===== src/rtl/econ_input_packer.sv =====
// Packs N_IN W-bit trigger-cell samples from a valid/ready stream into one wide
// word for the econ encoder, with framing-error recovery and monitoring counters.
module econ_input_packer #(
    parameter int N_IN  = 48,
    parameter int W     = 8,
    parameter int ERR_W = 8
) (
    input  logic                clk,
    input  logic                rst,
    input  logic [W-1:0]        s_dat,
    input  logic                s_sof,
    input  logic                s_vld,
    output logic                s_rdy,
    output logic [N_IN*W-1:0]   input_1_rsc_dat,
    output logic                input_1_rsc_vld,
    output logic [15:0]         frame_cnt,
    output logic [ERR_W-1:0]    err_cnt,
    input  logic                err_clr
);

    localparam int CNT_W = $clog2(N_IN);
    localparam logic [CNT_W-1:0] LAST_SLOT = CNT_W'(N_IN - 1);

    typedef enum logic {
        IDLE,
        FILL
    } state_t;

    state_t                 state_q, state_d;
    logic [CNT_W-1:0]       cnt_q, cnt_d;
    logic [N_IN*W-1:0]      fill_q, fill_d;
    logic [N_IN*W-1:0]      out_q, out_d;
    logic                   vld_q, vld_d;
    logic [15:0]            frame_q, frame_d;
    logic [ERR_W-1:0]       err_q, err_d;
    logic                   rdy_q;
    logic                   accept;
    logic                   err_inc;

    // s_rdy is a flop so it stays low through reset and rises on the first edge after release.
    always_ff @(posedge clk or negedge rst) begin
        if (!rst) begin
            state_q <= IDLE;
            cnt_q   <= '0;
            fill_q  <= '0;
            out_q   <= '0;
            vld_q   <= 1'b0;
            frame_q <= '0;
            err_q   <= '0;
            rdy_q   <= 1'b0;
        end else begin
            state_q <= state_d;
            cnt_q   <= cnt_d;
            fill_q  <= fill_d;
            out_q   <= out_d;
            vld_q   <= vld_d;
            frame_q <= frame_d;
            err_q   <= err_d;
            rdy_q   <= 1'b1;
        end
    end

    always_comb begin
        state_d = state_q;
        cnt_d   = cnt_q;
        fill_d  = fill_q;
        out_d   = out_q;
        vld_d   = 1'b0;
        frame_d = frame_q;
        err_inc = 1'b0;
        accept  = s_vld & rdy_q;

        if (accept) begin
            case (state_q)
                IDLE: begin
                    if (s_sof) begin
                        fill_d[W-1:0] = s_dat;
                        cnt_d         = CNT_W'(1);
                        state_d       = FILL;
                    end else begin
                        err_inc = 1'b1;
                    end
                end
                FILL: begin
                    // A premature sof abandons the partial frame and restarts at slot 0.
                    if (s_sof) begin
                        err_inc       = 1'b1;
                        fill_d[W-1:0] = s_dat;
                        cnt_d         = CNT_W'(1);
                    end else begin
                        fill_d[cnt_q*W +: W] = s_dat;
                        if (cnt_q == LAST_SLOT) begin
                            out_d   = fill_d;
                            vld_d   = 1'b1;
                            frame_d = frame_q + 16'd1;
                            cnt_d   = '0;
                            state_d = IDLE;
                        end else begin
                            cnt_d = cnt_q + CNT_W'(1);
                        end
                    end
                end
                default: state_d = IDLE;
            endcase
        end

        err_d = err_q;
        if (err_clr) begin
            err_d = '0;
        end else if (err_inc && (err_q != {ERR_W{1'b1}})) begin
            err_d = err_q + ERR_W'(1);
        end
    end

    assign s_rdy           = rdy_q;
    assign input_1_rsc_dat = out_q;
    assign input_1_rsc_vld = vld_q;
    assign frame_cnt       = frame_q;
    assign err_cnt         = err_q;

endmodule


===== config.mk =====
export PLATFORM = asap7
export DESIGN_NAME = econ_input_packer
export DESIGN_NICKNAME = d
export VERILOG_FILES = /design/src/rtl/econ_input_packer.sv
export SDC_FILE = /design/constraint.sdc
export NUM_CORES = 2
export LEC_CHECK = 0
export BUFFER_PORTS_ARGS = -buffer_cell BUFx4_ASAP7_75t_R
export CAP_MARGIN = 5
export CORE_ASPECT_RATIO = 0.6
export CORE_MARGIN = 1
export CORE_UTILIZATION = 56
export CORNER = TC
export CTS_BUF_LIST = BUFx2_ASAP7_75t_R
export DETAILED_ROUTE_END_ITERATION = 12
export HOLD_SLACK_MARGIN = 10.0
export PLACE_DENSITY = 0.85
export SKIP_LAST_GASP = 1
export SLEW_MARGIN = 20
export SYNTH_ARGS = -nofsm -noshare
export SYNTH_HDL_FRONTEND = slang
export SYNTH_SLANG_ARGS = --single-unit

===== constraint.sdc =====
# times in ps, capacitances in fF
create_clock -name clk -period 290 [get_ports clk]
set_input_delay 43.5 -clock clk [delete_from_list [all_inputs] [get_ports clk]]
set_output_delay 43.5 -clock clk [all_outputs]
set_load 0.5 [all_outputs]

Word-level counts from Yosys, hierarchy flattened --
Cells that the tools add are included.
Cells by class: $lt $le $gt $ge 0, bitwise gates (word level) 3, $add $sub $neg 4, eq/ne operators 3, muxes and demuxes 21, $mul 0, shift operators 2, reduce and logical (&&, ||, !) cells 5, divide/modulo/power cells 0
Operator list (number):
- $bwmux 384 | 1
- $shift 8x34->384 const A | 1
- $shiftx 8x34->384 | 1
- $neg 9->34 | 1
- $mux 8 | 4
- $mux 6 | 3
- $add 16x1->16 const B | 1
- $pmux 8 s2 | 1
- $pmux 6 s2 | 1
- $mux 1 | 9
- $add 8x1->8 const B | 1
- $ne 8x8->1 const B | 1
- $add 6x1->6 const B | 1
- $eq 6x6->1 const B | 1
- $pmux 1 s2 | 2
- $reduce_and 4->1 | 1
- $reduce_and 3->1 | 1
- $ne 2x2->1 const B | 1
- $not 1->1 | 2
- $reduce_and 2->1 | 1
- $reduce_bool 2->1 | 1
- $and 1x1->1 | 1
- $logic_and 1x1->1 | 1
Storage, ports and cells: output and inout port bits 410, bits in writable memories 0, memories 0, memory bits (read-only) 0, logic and storage cells 47, bits of input ports 13, bits in registers 801, latch bits 0

Logic depth before layout (Yosys ltp) --
depth in word-level cells 6, gate-level depth with buffers 9

Worst setup path before layout --
OpenSTA, ideal clock, no wires.
path type register -> register, start register cnt_q[2], end register fill_q[302], path buffers 3, path slack -4.6 ps, required time 261.7 ps, library setup time 28.3 ps, data arrival time 266.4 ps, clock period less this slack 294.6 ps, cell stages (with the launch flop) 7, cell sequence DFFASRHQNx1 > BUFx6f > BUFx2 > OR4x1 > BUFx3 > OR3x1 > OAI21x1
Between the ends: cells in the longest elaborated chain, start to end 3, elaborated cells on any way between the ends 4, classes of those cells add/sub: 1; shift: 2; mux: 1
RTL lines:
- start: declaration | RTL line 30 | logic [CNT_W-1:0] cnt_q, cnt_d;
- start signal: assignment | RTL line 53 | cnt_q <= cnt_d;
- $neg 9->34 (*) | RTL line 91 | fill_d[cnt_q*W +: W] = s_dat;
- $shiftx 8x34->384 / $shift 8x34->384 (equally long branches) | RTL line 91
- $bwmux 384 (*) | RTL line 91
- end signal: assignment | RTL line 54 | fill_q <= fill_d;
- end: declaration | RTL line 31 | logic [N_IN*W-1:0] fill_q, fill_d;
Every way passes the cells marked *; elsewhere a longest branch is shown, timed or not. A chain may end at the register's enable or synchronous reset.

Final worst setup path --
start register cnt_q[0], end register out_q[285], in the netlist input_1_rsc_dat[285]
Between the ends: cells in the longest elaborated chain, start to end 3, elaborated cells on any way between the ends 6, classes of those cells add/sub: 1; eq/ne: 1; shift: 2; mux: 1; reduce/logical: 1
RTL lines:
- $neg 9->34 | RTL line 91
- $shiftx 8x34->384 / $shift 8x34->384 (equally long branches) | RTL line 91
- $bwmux 384 | RTL line 91
- end signal: assignment | RTL line 55 | out_q <= out_d;
- end: declaration | RTL line 32 | logic [N_IN*W-1:0] out_q, out_d;
Several ways; a longest one is shown, not always the timed one.

==> reports/summary.txt <==
Skew final - 13.76 ps
Die height - 28.09 um
DRT Wirelength - 18,750 um
Cell Rows - 96
VDD IR max - 0.004557 V
Slew Viols, Final - 0
# clock sinks - 793
Number of diodes - 0
Max_cap viols - 0
M4 Routed Length - 3680 um
Violated checks - setup timing
Root Driver - BUFx2
GRT Total Usage - 16.26%
Routed via count - 51.78k
Netlist cell types - 43
Footprint of the multi-input gates - 278.9 um^2
Primary FF master, synth - DFFASRHQNx1
Main combinational cell family by area after synthesis - compound AO/OA/AOI/OAI gates
Leak Pwr - 810.8 nW
Layout cell share with drive strength beyond 1 - 37.82%
Final Hold Viols - 0
Asr flop ratio synth - 100.0%
Worst-Margin Slew - 269.5 ps
Core box area - 0.001125 mm^2
TritonCTS clock tree - built
Post-synthesis simple-gate area fraction - 16.41%
Final setup margin - -43.87 ps
Worst min-delay path category - primary input to async pin
Register area share after synthesis - 47.33%
Status - finished, violations left
H-Tree Depth - 4
Fin area - 798.3 um^2
Yosys top cell area share - 47.33%
IO buf count - 422
I/O pin cnt - 423
Critical path peak fanout - 25
Reg clk slew, reported paths - 28 ps
DR iter-0 viols - 1,535
Die area - 0.001277 mm^2
Wl on M2 - 5200 um
#FFs+latches synth - 793
CTS Buf Count - 133
Reg area - 300.6 um^2
Hpwl dp - 11,950 um
Compound-cell area share of the yosys netlist - 26.47%
Top Layer Used - M7
Filler Cells Inserted - 4,521
Vias/cell - 8.390
Starting Density - 56.44%
Pwr Density - 7741 mW/mm^2
CP Launch Type - flip-flop
First-pass GRT wire length - 26,040 um
# setup viols final - 1,075
Syn Inst Count - 4,227
Worst EP required - 411 ps
Number of routed nets with antenna violations - 0
Crit path arrival time - 455 ps
Fmax - 2.995 GHz
Synth top area cells - DFFASRHQNx1 (47%), OA31x2 (7.7%), AOI21x1 (7.5%)
CP Capture Type - flip-flop
Most common cell in the netlist - DFFASRHQNx1
Routed len/inst - 3.039 um
Largest net degree at the start of global routing - 85
RSZ-0062 raised after global routing - true
Total grt overflow - 0
Final worst-path cycle share - 115.1%
Vias in the first global route - 43.39k
Clock Latency Late Sink - 149 ps
Pre-CTS WS - -23.09 ps
Drt pass-1 iters - 4
Area growth, synth to finish - 25.70%
Nets - 5,873
Adder-cell share of the synthesized area - 0%
Mean Syn Cell Area - 0.1503 um^2
Warnings from Yosys - 1
Die W - 45.48 um
Fin crit period - 333.9 ps
Synthesized area - 635.1 um^2
M3 wire length - 9070 um
Xor/xnor share of the synthesized area - 0.4706%
Residual DRC - 0
Final Power - 0.006180 W
Area leader, netlist - DFFASRHQNx1
Relative slew slack - 15.78%
Synth cell count leaders - DFFASRHQNx1 (793), INVx1 (532), AO21x1 (429)
Placement Cell Area - 729.9 um^2
Setup TNS - -17,878 ps
Routability cong. - 0.6030
Max Buffers Root-to-Sink - 3
Type of the worst setup path - flip-flop to flip-flop
## through the flow
step / cells / hold slack (ps) / utilization (%)
final: 6171 / 25.68 / 70.94
after global routing: 6171 / 10.58 / 70.94
after CTS: 6005 / 11.47 / 67.98
after detailed placement: 5637 / 55.92 / 64.86
after global placement: 5637 / 55.91 / 64.86
after floorplan: 5020 / 22.34 / -
## path summary, 6_finish.rpt
kind / depth (start not counted) / to / from / slack (ps)
hold / removal: 7 / input_1_rsc_dat[124] / rst / 26
setup / recovery: 7 / input_1_rsc_dat[285] / cnt_q[0] / -44
min in group clk: 9 / err_cnt[7] / err_clr / 30
hold reg to reg: 1 / fill_q[298] / fill_q[298] / 55
setup reg to reg: 7 / input_1_rsc_dat[285] / cnt_q[0] / -44
max in group asynchronous: 8 / fill_q[111] / rst / 63
## metal layers
layer / track usage [%] / up-vias
M1: - / 16991
M6: 0.04325 / 10
M3: 32.02 / 6197
M4: 5.943 / 794
M7: 0.1128 / -
M5: 4.059 / 31
M2: 38.44 / 27754
## cells in the final DEF, fill, tap and decap left out, types with 225 or more instances in the layout
master and count:
BUFx2 251, AND3x1 293, BUFx6f 335, BUFx4 255, OA31x2 225, BUFx3 344
OA21x2 292, TIEHIx1 794, INVx1 396, AO21x1 429, DFFASRHQNx1 793, AOI21x1 407
## power by group
part           switching, W  internal, W  total (W)
Sequential         0.000135      0.00253    0.00266
Combinational      0.000995     0.000666    0.00166
Clock               0.00121     0.000642    0.00186
Total               0.00235      0.00383    0.00618
## what timing repair did
action                                  in CTS  in global routing
pin swaps                                    7                 22
endpoints found under the hold margin     1368                 18
endpoints found under the setup margin    1112               1171
hold buffers                                57                  4
gates cloned                                32                 38
setup buffers                               75                128
## worst max-delay path: stages, from the launching register on
cell         delay [ps]
DFFASRHQNx1          74
BUFx3                28
OR2x6                26
OR4x2                62
BUFx6f               33
BUFx12f              24
OA21x2               31
AOI21x1              13
## state kept, by name (all words and copies together), names as in the netlist
| name | flops |
|---|---|
| err_cnt | 8 |
| input_1_rsc_dat | 384 |
| input_1_rsc_vld | 1 |
| cnt_q | 6 |
| fill_q | 376 |
| s_rdy | 1 |
| frame_cnt | 16 |
| state_q | 1 |
## layout make-up
| cell class | instances | share of cell area [%] |
|---|---|---|
| sequential | 793 | 37.65 |
| multi-input combinational | 2463 | 34.94 |
| timing repair buffer | 1136 | 17.07 |
| tie | 794 | 4.350 |
| inverter | 538 | 3.236 |
| clock buffer | 181 | 1.653 |
| tap | 241 | 0.8803 |
| clock inverter | 24 | 0.2045 |
| timing repair inverter | 1 | 0.01278 |
## kinds of logic (layout without fill, tap and decap cells)
kind of cell           after synthesis  in the layout
buffers and inverters              971           1880
AO/OA/AOI/OAI                     1385           1385
other                                1            794
XOR/XNOR                            18             18
flip-flops                         793            793
AND/OR/NAND/NOR                   1059           1060
No activity file was read; power rests on OpenSTA's default activity.
